--- src/rtl/lsu_pkg.sv ---
// rtl/lsu_pkg.sv - funct3 codes, FSM state type and access-size helpers for the byte-serial LSU
package lsu_pkg;

  localparam logic [2:0] F3_B  = 3'b000;
  localparam logic [2:0] F3_H  = 3'b001;
  localparam logic [2:0] F3_W  = 3'b010;
  localparam logic [2:0] F3_BU = 3'b100;
  localparam logic [2:0] F3_HU = 3'b101;

  typedef enum logic [2:0] {
    IDLE,
    STORE,
    LOAD,
    DRAIN,
    DONE
  } lsu_state_t;

  // Number of byte accesses needed for a given access type.
  function automatic logic [2:0] f3_nbytes(input logic [2:0] f3);
    case (f3[1:0])
      2'b00:   return 3'd1;
      2'b01:   return 3'd2;
      default: return 3'd4;
    endcase
  endfunction

  // Unsigned variants only make sense for loads; all other unlisted codes are illegal.
  function automatic logic f3_illegal(input logic [2:0] f3, input logic we);
    case (f3)
      F3_B, F3_H, F3_W: return 1'b0;
      F3_BU, F3_HU:     return we;
      default:          return 1'b1;
    endcase
  endfunction

endpackage

--- src/rtl/lsu_extend.sv ---
// rtl/lsu_extend.sv - sign/zero extension of an assembled load word by access type
module lsu_extend
  import lsu_pkg::*;
(
  input  logic [31:0] i_word,
  input  logic [2:0]  i_funct3,
  output logic [31:0] o_word
);

  // Pick the extension rule from the access type; word loads pass through untouched.
  always_comb begin
    o_word = i_word;
    case (i_funct3)
      F3_B:    o_word = {{24{i_word[7]}}, i_word[7:0]};
      F3_H:    o_word = {{16{i_word[15]}}, i_word[15:0]};
      F3_BU:   o_word = {24'd0, i_word[7:0]};
      F3_HU:   o_word = {16'd0, i_word[15:0]};
      default: o_word = i_word;
    endcase
  end

endmodule

--- src/rtl/lsu_byte_serial.sv ---
// rtl/lsu_byte_serial.sv - load/store unit serialising word/half/byte accesses onto a byte-wide memory
module lsu_byte_serial
  import lsu_pkg::*;
#(
  parameter int A_WIDTH = 32
) (
  input  logic               clk,
  input  logic               rst_n,
  input  logic               req_valid,
  output logic               req_ready,
  input  logic               req_we,
  input  logic [2:0]         req_funct3,
  input  logic [A_WIDTH-1:0] req_addr,
  input  logic [31:0]        req_wdata,
  output logic               rsp_valid,
  output logic               rsp_err,
  output logic [31:0]        rsp_rdata,
  output logic [A_WIDTH-1:0] mem_addr,
  output logic               mem_we,
  output logic               mem_re,
  output logic [7:0]         mem_wd,
  input  logic [7:0]         mem_rd
);

  lsu_state_t         r_state;
  lsu_state_t         w_state_nx;
  logic [1:0]         r_idx;
  logic [1:0]         w_idx_nx;
  logic [1:0]         w_idx_inc;
  logic [A_WIDTH-1:0] r_base;
  logic [31:0]        r_wdata;
  logic [2:0]         r_funct3;
  logic [31:0]        r_shift;
  logic [31:0]        r_rdata;
  logic               r_req_ready;
  logic               r_rsp_valid;
  logic               r_rsp_err;
  logic               r_mem_we;
  logic               r_mem_re;
  logic [A_WIDTH-1:0] r_mem_addr;
  logic [7:0]         r_mem_wd;

  logic               w_accept;
  logic [2:0]         w_n;
  logic               w_last;
  logic               w_capture;
  logic               w_finish;
  logic               w_rsp_valid_nx;
  logic               w_rsp_err_nx;
  logic               w_mem_we_nx;
  logic               w_mem_re_nx;
  logic [A_WIDTH-1:0] w_mem_addr_nx;
  logic [A_WIDTH-1:0] w_next_addr;
  logic [7:0]         w_mem_wd_nx;
  logic [31:0]        w_shift_in;
  logic [31:0]        w_aligned;
  logic [31:0]        w_extended;

  assign w_accept    = req_valid && r_req_ready;
  assign w_n         = f3_nbytes(r_funct3);
  assign w_last      = ({1'b0, r_idx} == (w_n - 3'd1));
  assign w_idx_inc   = r_idx + 2'd1;
  assign w_next_addr = r_base + A_WIDTH'(w_idx_inc);

  // Bytes arrive low-first and are shifted in from the top, so after n captures
  // the value sits in the upper n bytes and is moved down before extension.
  assign w_shift_in  = {mem_rd, r_shift[31:8]};
  assign w_aligned   = w_shift_in >> {(3'd4 - w_n), 3'b000};

  lsu_extend u_extend (
    .i_word   (w_aligned),
    .i_funct3 (r_funct3),
    .o_word   (w_extended)
  );

  // State register.
  always_ff @(posedge clk or negedge rst_n) begin
    if (!rst_n) begin
      r_state <= IDLE;
    end else begin
      r_state <= w_state_nx;
    end
  end

  // Next state plus the next values of every registered output.
  always_comb begin
    w_state_nx     = r_state;
    w_idx_nx       = r_idx;
    w_mem_we_nx    = 1'b0;
    w_mem_re_nx    = 1'b0;
    w_mem_addr_nx  = r_mem_addr;
    w_mem_wd_nx    = r_mem_wd;
    w_rsp_valid_nx = 1'b0;
    w_rsp_err_nx   = 1'b0;
    w_capture      = 1'b0;
    w_finish       = 1'b0;
    case (r_state)
      IDLE, DONE: begin
        w_state_nx = IDLE;
        if (w_accept) begin
          w_idx_nx = 2'd0;
          if (f3_illegal(req_funct3, req_we)) begin
            w_state_nx     = DONE;
            w_rsp_valid_nx = 1'b1;
            w_rsp_err_nx   = 1'b1;
          end else begin
            w_mem_addr_nx = req_addr;
            if (req_we) begin
              w_state_nx  = STORE;
              w_mem_we_nx = 1'b1;
              w_mem_wd_nx = req_wdata[7:0];
            end else begin
              w_state_nx  = LOAD;
              w_mem_re_nx = 1'b1;
            end
          end
        end
      end
      STORE: begin
        if (w_last) begin
          w_state_nx     = DONE;
          w_rsp_valid_nx = 1'b1;
        end else begin
          w_idx_nx      = w_idx_inc;
          w_mem_we_nx   = 1'b1;
          w_mem_addr_nx = w_next_addr;
          w_mem_wd_nx   = r_wdata[{w_idx_inc, 3'b000} +: 8];
        end
      end
      LOAD: begin
        // mem_rd carries the byte read in the previous cycle, none yet at index 0.
        w_capture = (r_idx != 2'd0);
        if (w_last) begin
          w_state_nx = DRAIN;
        end else begin
          w_idx_nx      = w_idx_inc;
          w_mem_re_nx   = 1'b1;
          w_mem_addr_nx = w_next_addr;
        end
      end
      DRAIN: begin
        w_capture      = 1'b1;
        w_finish       = 1'b1;
        w_state_nx     = DONE;
        w_rsp_valid_nx = 1'b1;
      end
      default: w_state_nx = IDLE;
    endcase
  end

  // Request latch, byte index, load assembly and the registered outputs.
  always_ff @(posedge clk or negedge rst_n) begin
    if (!rst_n) begin
      r_idx       <= 2'd0;
      r_base      <= '0;
      r_wdata     <= 32'd0;
      r_funct3    <= 3'd0;
      r_shift     <= 32'd0;
      r_rdata     <= 32'd0;
      r_req_ready <= 1'b1;
      r_rsp_valid <= 1'b0;
      r_rsp_err   <= 1'b0;
      r_mem_we    <= 1'b0;
      r_mem_re    <= 1'b0;
      r_mem_addr  <= '0;
      r_mem_wd    <= 8'd0;
    end else begin
      r_idx <= w_idx_nx;
      if (w_accept) begin
        r_base   <= req_addr;
        r_wdata  <= req_wdata;
        r_funct3 <= req_funct3;
      end
      if (w_capture) begin
        r_shift <= w_shift_in;
      end
      if (w_finish) begin
        r_rdata <= w_extended;
      end
      r_req_ready <= (w_state_nx == IDLE) || (w_state_nx == DONE);
      r_rsp_valid <= w_rsp_valid_nx;
      r_rsp_err   <= w_rsp_err_nx;
      r_mem_we    <= w_mem_we_nx;
      r_mem_re    <= w_mem_re_nx;
      r_mem_addr  <= w_mem_addr_nx;
      r_mem_wd    <= w_mem_wd_nx;
    end
  end

  assign req_ready = r_req_ready;
  assign rsp_valid = r_rsp_valid;
  assign rsp_err   = r_rsp_err;
  assign rsp_rdata = r_rdata;
  assign mem_addr  = r_mem_addr;
  assign mem_we    = r_mem_we;
  assign mem_re    = r_mem_re;
  assign mem_wd    = r_mem_wd;

endmodule

--- config.mk ---
export PLATFORM = ihp-sg13g2
export DESIGN_NAME = lsu_byte_serial
export DESIGN_NICKNAME = d
export VERILOG_FILES = /design/src/rtl/lsu_pkg.sv /design/src/rtl/lsu_extend.sv /design/src/rtl/lsu_byte_serial.sv
export SDC_FILE = /design/constraint.sdc
export NUM_CORES = 1
export LEC_CHECK = 0
export ABC_AREA = 1
export ABC_CLOCK_PERIOD_IN_PS = 2400
export BUFFER_PORTS_ARGS = -buffer_cell sg13g2_buf_1
export CAP_MARGIN = 15
export CORE_AREA = 24 24 197 200
export CTS_BUF_LIST = sg13g2_buf_16
export DETAILED_ROUTE_END_ITERATION = 8
export DIE_AREA = 0 0 221 224
export PLACE_DENSITY = 0.74
export RECOVER_POWER = 100
export SYNTH_ARGS = -nofsm -noshare
export SYNTH_HDL_FRONTEND = slang
export SYNTH_SLANG_ARGS = --single-unit
--- constraint.sdc ---
create_clock -name clk -period 2.4 [get_ports clk]
set_input_delay 0.36 -clock clk [delete_from_list [all_inputs] [get_ports clk]]
set_output_delay 0.36 -clock clk [all_outputs]
set_load 0.05 [all_outputs]
==> impl_metrics.csv, run 1 <==
group,metric,value,unit
timing,holdWs,255,ps
synthesis,synth_top_area_cell,"dfrbpq_1",
drt,metal4_length,625,um
timing,finalSetupViolations,0,
synthesis,synth_seq_cells,172,
power,sw_frac_of_total,0.303,
cts,cts_tree,"done",
synthesis,synth_area,14700,um^2
cts,clock_latency,290,ps
min_path,min_path_type,"primary input to flip-flop",
synthesis,yosysSeqAreaShare,0.572,
drt,drtIter0Drc,380,
grt,grt_pass1_wl,47.7,mm
synthesis,avgSynthCellArea,16.8,um^2
grt,overflow,0,
synthesis,ys_warn_count,1,
finish,final_common_cell,"buf_1",
min_path,min-delay-start,"req_addr[20]",
power,cellLeakagePower,815,nW
synthesis,synth_area_leaders,"dfrbpq_1 (57%), o21ai_1 (6.6%), inv_1 (5.0%), nand2_1 (4.8%), mux2_1 (4.6%)",
timing,hold_viol_final,0,
critical_path,reg2reg_from,"r_idx[0]",
critical_path,cp.arrival,2380,ps
floorplan,tapCellCount,0,
cts,h-tree-depth,5,
timing,fmax,0.451,GHz
finish,drive_above_1_share,0.0560,
synthesis,yosysTopAreaCellShare,0.572,
power,p_per_area,759,nW/um^2
cts,root_buffer,"buf_16",
critical_path,required,2560,ps
finish,instances_no_fill,1142,
power,combPwrFrac,0.270,
drt,wire_per_inst,27.2,um
drt,first_pass_iters,5,
critical_path,cp.depth,15,
timing,period_needed,2220,ps
timing,worst_pin_slew,439,ps
cts,clockBufferDepth,3,
place,dp_hpwl,24.2,mm
critical_path,worstSetupEndpoint,"mem_addr[18]",
finish,syn2layout_area_growth,25.2,%
outcome,violations,"max-fanout violations",
critical_path,critical_path_class,"flip-flop to flip-flop",
floorplan,pin_count,156,
drt,wl,31.1,mm
synthesis,syn-num-nets,954,
place,pre_cts_ws,136,ps
critical_path,cpLargestDelayFamily,"simple AND/OR/NAND/NOR gates",
drt,wl_metal2,16.5,mm
critical_path,crit_top_cell,"nor3_2",
drt,post-route-drc-count,0,
power,p_int,0.00976,W
cts,clk_pin_slew,20,ps
finish,final_cell_mix,"buf_1 (253), dfrbpq_1 (172), inv_1 (146)",
floorplan,initial_core_util,0.501,
grt,track_usage,0.0833,
power,seqPwrFrac,0.440,
timing,setup_slack,183,ps
floorplan,dieArea,49500,um^2
critical_path,path_max_fanout,7,
finish,fin_nets,1211,
critical_path,reg2reg_slack,180,ps
synthesis,synthDistinctLibCells,30,
timing,grt_setup_unrepaired,"false",
cts,cts.sinks,172,
drt,route.metal3.wl,14.0,mm
grt,grt_pass1_vias,7013,
floorplan,row_count,45,
critical_path,cpPeakStageDelay,250,ps
critical_path,ff2ff_path_depth,15,
power,p_total,0.0140,W
power,switchingPower,0.00424,W
floorplan,die_x,221,um
drt,ant_nets,0,
grt,antenna_found_initial,0,
outcome,status,"complete, but fails checks",
timing,drv_slew,0,
critical_path,crit_buf_inv,1,
place,gp_congestion,0.542,
job,maxCapViolations,0,
finish,diodes,0,
drt,via_per_inst,5.89,
critical_path,slowest_stage,"dfrbpq_1",
critical_path,r2r-end,"mem_addr[18]",
cts,cts_buffers,49,
critical_path,cp-end-kind,"flip-flop",
power,power.share.clock,0.290,
floorplan,die_h,224,um
timing,skew,8.03,ps
power,irDropWorstVdd,12.4,mV
timing,max_slew_margin,0.825,
synthesis,syn_inst,875,
timing,fin_crit_sh,0.924,
timing,finalSetupTns,0,ps
critical_path,cp-start-kind,"flip-flop",
place,dp.cells,1078,
floorplan,core,29400,um^2
timing,fanout_violations,1,
drt,vias,6721,
place,port-buffer-count,155,
grt,grt_max_degree,17,
critical_path,crit_path_cell_trace,"xnor2_1 > nor2_1 > a21oi_2 > nor3_2 > nand4_1 > nor3_2 > nand2_1 > nor2b_2 > nand2_2 > nor3_2 > inv_1 > o21ai_1 > nand3_1 > nand2_1 > o21ai_1",
critical_path,cp-startpoint,"r_idx[0]",
layer usage:
layer   share of wire  GRT usage  vias to the layer above
Metal1              -          -                     3598
Metal2           0.53      0.202                     3003
Metal5              0          0                        -
Metal3           0.45      0.137                      120
Metal4          0.020          0                        0
how the worst min path moves through the flow:
| stage | to | slack, ps | depth (start not counted) |
|---|---|---|---|
| CTS | r_base[20] | 230 | 3 |
| floorplan | r_base[1] | 270 | 2 |
| global placement | r_wdata[1] | 280 | 2 |
| finish | r_base[20] | 260 | 3 |
| global route | r_base[20] | 240 | 3 |
| detailed placement | rsp_rdata[3] | 280 | 2 |
synth_stat cells:
| cell type | count |
|---|---|
| a21o_1 | 2 |
| a21oi_1 | 73 |
| a21oi_2 | 1 |
| a221oi_1 | 15 |
| a22oi_1 | 49 |
| and2_1 | 1 |
| and3_1 | 1 |
| buf_1 | 43 |
| buf_16 | 1 |
| buf_2 | 1 |
| buf_4 | 1 |
| buf_8 | 1 |
| dfrbpq_1 | 172 |
| inv_1 | 134 |
| mux2_1 | 37 |
| nand2_1 | 98 |
| nand2_2 | 8 |
| nand2b_1 | 6 |
| nand3_1 | 17 |
| nand3b_1 | 4 |
| nand4_1 | 7 |
| nor2_1 | 57 |
| nor2b_1 | 3 |
| nor2b_2 | 2 |
| nor3_1 | 10 |
| nor3_2 | 6 |
| o21ai_1 | 107 |
| or3_1 | 1 |
| xnor2_1 | 15 |
| xor2_1 | 2 |
through the flow:
step / util / instance area [um^2]
after floorplan: - / 14700
after global placement: 0.550 / 16200
after detailed placement: 0.550 / 16200
after CTS: 0.627 / 18400
after global routing: 0.627 / 18400
final: 0.627 / 18400
kinds of logic after synthesis:
| logic type | count (synthesis) | synth area share |
|---|---|---|
| muxes | 37 | 0.0456 |
| and+or+nand+nor | 221 | 0.124 |
| AOI/OAI and AO/OA | 247 | 0.165 |
| xor gates and xnor gates | 17 | 0.0168 |
| DFF | 172 | 0.572 |
| buffers and inverters | 181 | 0.0770 |
power groups by stage:
stage	Combinational, W	Clock, W	Sequential (W)
after floorplan	0.00184	0	0.00702
after global placement	0.00373	0	0.00616
after detailed placement	0.00378	0	0.00619
after CTS	0.00381	0.00409	0.00617
after global routing	0.00416	0.00421	0.00627
final	0.00377	0.00406	0.00616
registers in the layout, summed over array words and instances, names as in the netlist:
name and flops:
r_shift 24, mem_addr 32, mem_we 1, r_funct3 3, rsp_rdata 32, r_state 2, mem_wd 8, r_idx 2
rsp_err 1, mem_re 1, req_ready 1, r_base 32, r_wdata 32, rsp_valid 1
worst reg2reg max path, delay by kind of cell (launching register included):
kind	cells	stage delay [ps]
AOI/OAI and AO/OA	3	210
xor gates and xnor gates	1	140
buffers and inverters	1	90
DFF	1	250
and+or+nand+nor	10	1410
layout make-up:
type / instances / area, um^2
clock buffers: 49 / 2220
clock inverters: 12 / 65.3
fillers: 1480 / 11000
inverters: 134 / 729
multi-input cells: 522 / 5150
flip-flops and latches: 172 / 8430
repair buffers: 253 / 1840
timing repair:
| action | in CTS | in global routing |
|---|---|---|
| gates resized for setup | 0 | 0 |
| setup endpoints to repair | 0 | 6 |
| hold buffers | 0 | 0 |
| setup buffers | 0 | 3 |
No activity file was read; power rests on OpenSTA's default activity.
==> run 2: changes to the inputs <==
--- a/config.mk
+++ b/config.mk
@@ -9,12 +9,12 @@
 export ABC_CLOCK_PERIOD_IN_PS = 2400
 export BUFFER_PORTS_ARGS = -buffer_cell sg13g2_buf_1
 export CAP_MARGIN = 15
-export CORE_AREA = 24 24 197 200
+export CORE_AREA = 24 24 250 253
 export CTS_BUF_LIST = sg13g2_buf_16
 export DETAILED_ROUTE_END_ITERATION = 8
-export DIE_AREA = 0 0 221 224
-export PLACE_DENSITY = 0.74
+export DIE_AREA = 0 0 274 277
 export RECOVER_POWER = 100
 export SYNTH_ARGS = -nofsm -noshare
 export SYNTH_HDL_FRONTEND = slang
+export SYNTH_HIERARCHICAL = 1
 export SYNTH_SLANG_ARGS = --single-unit
==> run 2 against run 1 <==
The run still ends with max-fanout violations unresolved. Critical path type unchanged. Sequential share of layout area shrank 2.0 points. Worst setup slack lost 77 ps. Combinational power grew 9.0%. Utilization shrank 24 points. Non-clock buffer count grew 69. Total power grew 2.0%. Synthesized cell count grew 3.3%. Critical endpoint is now mem_addr[28]. First-iteration DRC count shrank 17%. Clock-buffer cell count is the same.
==> impl_metrics.csv, run 2 <==
group,metric,value,unit
cts,clockBufferDepth,3,
synthesis,yosys-top-cells-count,"dfrbpq_1 (172), nand2_1 (160), inv_1 (134)",
critical_path,cp.arrival,2460,ps
place,dp.cells,1109,
place,placedInstanceArea,16500,um^2
synthesis,yosys-mux-area-fraction,0.0842,
power,irDropWorstVdd,9.87,mV
finish,nFillCells,3152,
critical_path,path_max_fanout,4,
synthesis,synth_compound_area_frac,0.128,
grt,overflow,0,
timing,fanout_violations,1,
synthesis,avgSynthCellArea,16.7,um^2
floorplan,initial_core_util,0.300,
grt,busiest_layer,"Metal2",
min_path,min_path_type,"primary input to flip-flop",
grt,antenna_found_initial,0,
floorplan,die_h,277,um
drt,wl,34.6,mm
synthesis,synth_area_leaders,"dfrbpq_1 (56%), mux2_1 (8.4%), nand2_1 (7.7%), o21ai_1 (7.0%), inv_1 (4.8%)",
finish,syn2layout_area_growth,27.9,%
synthesis,synth-simple-area-share,0.133,
synthesis,syn-num-nets,983,
cts,clk_pin_slew,20,ps
critical_path,critical_path_class,"flip-flop to flip-flop",
cts,clock_latency,290,ps
cts,cts.sinks,172,
finish,fin_nets,1302,
finish,diodes,0,
place,port-buffer-count,155,
grt,grt_max_degree,17,
floorplan,core,50300,um^2
timing,grt_setup_unrepaired,"true",
power,cellLeakagePower,2060,nW
grt,grt_pass1_wl,52.4,mm
finish,final_common_cell,"buf_1",
timing,drv_slew,0,
grt,use_metal3,0.0997,
grt,grt_pass1_vias,7312,
synthesis,synth_top_flop_cell,"dfrbpq_1",
synthesis,yosysSeqAreaShare,0.559,
critical_path,crit_top_cell,"nor3_2",
floorplan,pin_count,156,
place,pre_cts_ws,-116,ps
finish,fin_area,19300,um^2
synthesis,synthXorXnorAreaFrac,0.0183,
synthesis,syn_inst,904,
synthesis,synthDistinctLibCells,25,
timing,max_slew_margin,0.811,
synthesis,synth_comb_area_leader,"simple AND/OR/NAND/NOR gates",
floorplan,row_count,59,
drt,wire_per_inst,28.1,um
timing,worst_pin_slew,473,ps
timing,hold_viol_final,0,
critical_path,cpPeakStageDelay,190,ps
synthesis,yosysTopAreaCellShare,0.559,
cts,cts_tree,"done",
timing,fmax,0.436,GHz
synthesis,ys_warn_count,4,
finish,drive_above_1_share,0.0576,
floorplan,tapCellCount,0,
place,gp_congestion,0.520,
critical_path,ff2ff_path_depth,18,
synthesis,synth_most_common_cell,"dfrbpq_1",
critical_path,crit_path_cell_trace,"xnor2_1 > buf_4 > nor2_2 > a21oi_2 > nor3_2 > nand4_1 > nor3_2 > nand4_1 > nor3_2 > nand4_1 > nor3_2 > nand3_1 > buf_4 > nor2_2 > nand2_2 > xnor2_1 > o21ai_1 > nand2_1",
drt,vias,7009,
outcome,violations,"max-fanout violations",
floorplan,die_x,274,um
grt,metal4_usage,0.00350,
timing,period_needed,2290,ps
timing,setup_slack,106,ps
synthesis,synth_area,15100,um^2
power,p_per_area,740,nW/um^2
grt,track_usage,0.0599,
min_path,hold_depth,3,
timing,skew,5.30,ps
drt,first_pass_iters,4,
drt,drtIter0Drc,315,
outcome,status,"complete, but fails checks",
critical_path,required,2570,ps
finish,instances_no_fill,1233,
cts,h-tree-depth,5,
cts,cts_hold_buf,0,
cts,root_buffer,"buf_16",
job,maxCapViolations,0,
cts,cts_buffers,49,
critical_path,slowest_stage,"nand4_1",
floorplan,dieArea,75900,um^2
drt,post-route-drc-count,0,
critical_path,cp-end-kind,"flip-flop",
finish,final_cell_mix,"buf_1 (318), dfrbpq_1 (170), nand2_1 (158)",
synthesis,synth_top_area_cell,"dfrbpq_1",
place,dp_hpwl,26.2,mm
grt,grt_use_metal2,0.141,
drt,ant_nets,0,
timing,fin_crit_sh,0.956,
critical_path,cp-start-kind,"flip-flop",
drt,via_per_inst,5.68,
timing,finalSetupViolations,0,
synthesis,synth_seq_cells,172,
power,p_total,0.0143,W
-- run 2: per-layer routing --
| metal | vias up | wire length (um) |
|---|---|---|
| Metal5 | - | 0 |
| Metal4 | 0 | 997 |
| Metal3 | 127 | 16100 |
| Metal2 | 3149 | 17600 |
| Metal1 | 3733 | - |
-- run 2: worst max-delay path, delay by kind of cell (launching register included) --
family                 cells  cell delay [ps]
AO/OA/AOI/OAI              2              150
XOR/XNOR                   2              220
buffers and inverters      2              210
flip-flops                 1              180
AND/OR/NAND/NOR           12             1410
-- run 2: cell type report --
class                           count  area, um^2  area share
Multi-Input combinational cell    544        5490       0.285
Inverter                          134         731      0.0379
Timing Repair Buffer              322        2360       0.122
Clock buffer                       49        2220       0.115
Sequential cell                   172        8430       0.437
Clock inverter                     12        65.3     0.00339
-- run 2: cells by family (layout without fill, tap and decap cells) --
kind of cell              count (synthesis)  after routing
buffers and inverters                   188            517
and+or+nand+nor                         253            253
AOI/OAI and AO/OA                       202            202
xor gates and xnor gates                 19             19
muxes                                    70             70
DFF                                     172            172
-- run 2: timing repair --
item                                    in CTS  in global routing
pin swaps                                   13                 15
setup buffers                               69                 11
endpoints found under the hold margin        0                  0
gates resized for setup                      2                  8
endpoints found under the setup margin       8                 14
-- run 2: worst paths after layout --
path	from	endpoint	slack, ps
worst max register to register	r_idx[1]	mem_addr[28]	110
max in group asynchronous	rst_n	r_shift[31]	1180
min in group asynchronous	rst_n	r_shift[12]	640
worst min register to register	r_wdata[4]	r_wdata[4]	290
worst max-delay path	r_idx[1]	mem_addr[28]	110
worst min-delay path	req_addr[12]	r_base[12]	260
-- run 2: metrics by stage --
step                 util  TNS, ps  hold slack [ps]
floorplan               -        0              268
global placement    0.328    -43.2              279
detailed placement  0.328     -368              284
CTS                 0.384        0              224
global route        0.384     -504              233
finish              0.384        0              258
-- run 2: power by group --
group          internal, W  switching (W)
Sequential         0.00557       0.000470
Combinational      0.00138        0.00273
Clock              0.00297        0.00115
==> run 3: changes to the inputs <==
--- a/config.mk
+++ b/config.mk
@@ -14,6 +14,7 @@
 export DETAILED_ROUTE_END_ITERATION = 8
 export DIE_AREA = 0 0 274 277
 export RECOVER_POWER = 100
+export SETUP_SLACK_MARGIN = 0.15
 export SYNTH_ARGS = -nofsm -noshare
 export SYNTH_HDL_FRONTEND = slang
 export SYNTH_HIERARCHICAL = 1
==> run 3 against run 2 <==
The flow finishes with violations (max-fanout violations, negative setup slack). Register-to-register slack worse by 270 ps. Sequential power about the same. Final cell count fell by 0.41%. Non-clock buffer count down 5. Routed wire length down 1.3%. Die area unchanged. Critical endpoint is now r_idx[1]. Largest cell class unchanged. Largest power group unchanged. Critical path depth rose by 15.
==> impl_metrics.csv, run 3 (synthesis results as in run 2) <==
group,metric,value,unit
grt,antenna_found_initial,0,
job,maxCapViolations,0,
floorplan,core,50300,um^2
grt,track_usage,0.0593,
floorplan,die_x,274,um
outcome,status,"complete, but fails checks",
timing,drv_slew,0,
floorplan,row_count,59,
cts,clock_latency,290,ps
critical_path,cp-end-kind,"flip-flop",
critical_path,reg2reg_from,"r_idx[0]",
finish,instances_no_fill,1228,
place,gp_congestion,0.516,
critical_path,crit_top_cell,"buf_1",
grt,grt_max_degree,17,
place,port-buffer-count,155,
place,placedInstanceArea,16500,um^2
place,pre_cts_ws,-36.8,ps
critical_path,reg2reg_slack,-160,ps
floorplan,pin_count,156,
critical_path,path_max_fanout,2,
outcome,violations,"max-fanout violations, negative setup slack",
timing,fanout_violations,1,
drt,drtIter0Drc,434,
drt,wire_per_inst,27.9,um
critical_path,cp-startpoint,"r_idx[0]",
timing,skew,6.54,ps
cts,root_buffer,"buf_16",
cts,cts.sinks,172,
critical_path,r2r-end,"r_idx[1]",
finish,final_common_cell,"buf_1",
timing,setup_slack,-159,ps
drt,vias,7015,
power,cellLeakagePower,2060,nW
cts,clockBufferDepth,3,
critical_path,cpLargestDelayFamily,"buffers and inverters",
grt,grt_pass1_vias,7406,
cts,h-tree-depth,5,
timing,period_needed,2560,ps
floorplan,dieArea,75900,um^2
cts,clk_pin_slew,20,ps
finish,fin_nets,1297,
critical_path,cp.depth,33,
critical_path,crit_buf_inv,30,
place,dp.cells,1107,
timing,worst_pin_slew,422,ps
drt,ant_nets,0,
place,dp_hpwl,26.1,mm
drt,via_per_inst,5.71,
finish,drive_above_1_share,0.0643,
drt,first_pass_iters,4,
timing,fmax,0.391,GHz
critical_path,required,2560,ps
critical_path,ff2ff_path_depth,33,
drt,wl,34.2,mm
power,p_per_area,735,nW/um^2
critical_path,slowest_stage,"dfrbpq_2",
grt,grt_pass1_wl,52.0,mm
drt,post-route-drc-count,0,
finish,syn2layout_area_growth,28.0,%
grt,overflow,0,
cts,cts_hold_buf,0,
critical_path,cp-start-kind,"flip-flop",
cts,cts_tree,"done",
timing,max_slew_margin,0.832,
critical_path,cp.arrival,2720,ps
floorplan,die_h,277,um
power,irDropWorstVdd,8.22,mV
timing,fin_crit_sh,1.07,
finish,fin_area,19300,um^2
timing,grt_setup_unrepaired,"true",
critical_path,critical_path_class,"flip-flop to flip-flop",
cts,cts_buffers,49,
critical_path,worstSetupEndpoint,"r_idx[1]",
min_path,min_path_type,"primary input to flip-flop",
finish,diodes,0,
floorplan,tapCellCount,0,
floorplan,initial_core_util,0.300,
timing,hold_viol_final,0,
critical_path,cpPeakStageDelay,180,ps
finish,final_cell_mix,"buf_1 (306), dfrbpq_1 (171), nand2_1 (156)",
timing,finalSetupViolations,7,
==> run 3: report_power, final <==
| group | internal [W] | switching, W |
|---|---|---|
| Clock | 0.00297 | 0.00113 |
| Sequential | 0.00557 | 0.000488 |
| Combinational | 0.00134 | 0.00269 |
| Total | 0.00988 | 0.00431 |
==> run 3: worst register-to-register path, delay by kind of cell (launching register included) <==
| kind | cells | stage delay (ps) |
|---|---|---|
| AO/OA/AOI/OAI | 1 | 60 |
| XOR/XNOR | 1 | 110 |
| buffers and inverters | 30 | 1970 |
| flip-flops | 1 | 180 |
| AND/OR/NAND/NOR | 1 | 100 |
==> run 3: through the flow <==
stage,hold slack (ps),util,power [W],TNS [ps]
6_report,259,0.384,0.0142,-270
5_1_grt,218,0.384,0.0149,-3590
4_1_cts,227,0.382,0.0142,0
3_5_place_dp,283,0.328,0.00994,-60.8
3_3_place_gp,278,0.328,0.00988,0
2_1_floorplan,268,-,0.00879,0
==> run 3: timing repair <==
| item | 4_1_cts | 5_1_grt |
|---|---|---|
| resized for setup | 7 | 16 |
| pin swaps | 7 | 12 |
| cloned | 0 | 0 |
| setup buffers | 50 | 10 |
| endpoints found under the setup margin | 9 | 18 |
==> run 3: cell type report <==
cell class	instances	area, um^2
fillers	3153	31000
flip-flops and latches	172	8430
multi-input cells	544	5500
repair buffers	317	2360
clock buffers	49	2220
inverters	134	735
clock inverters	12	65.3
==> run 3: how the worst min path moves through the flow <==
stage	from	endpoint	slack [ps]	cells after the start
after detailed placement	r_wdata[6]	r_wdata[6]	280	2
after CTS	req_wdata[29]	r_wdata[29]	230	2
final	req_addr[7]	r_base[7]	260	3
after floorplan	r_base[13]	r_base[13]	270	2
after global placement	r_wdata[1]	r_wdata[1]	280	2
after global routing	req_wdata[8]	r_wdata[8]	220	2
==> run 3: routing by layer <==
metal   share of wire  wire length, um  up-vias  GRT usage
Metal5        0.00041               14        -          0
Metal4          0.019              663        2   0.000395
Metal3           0.47            15900      108     0.0992
Metal2           0.52            17600     3184      0.142
Metal1              -                -     3721          -
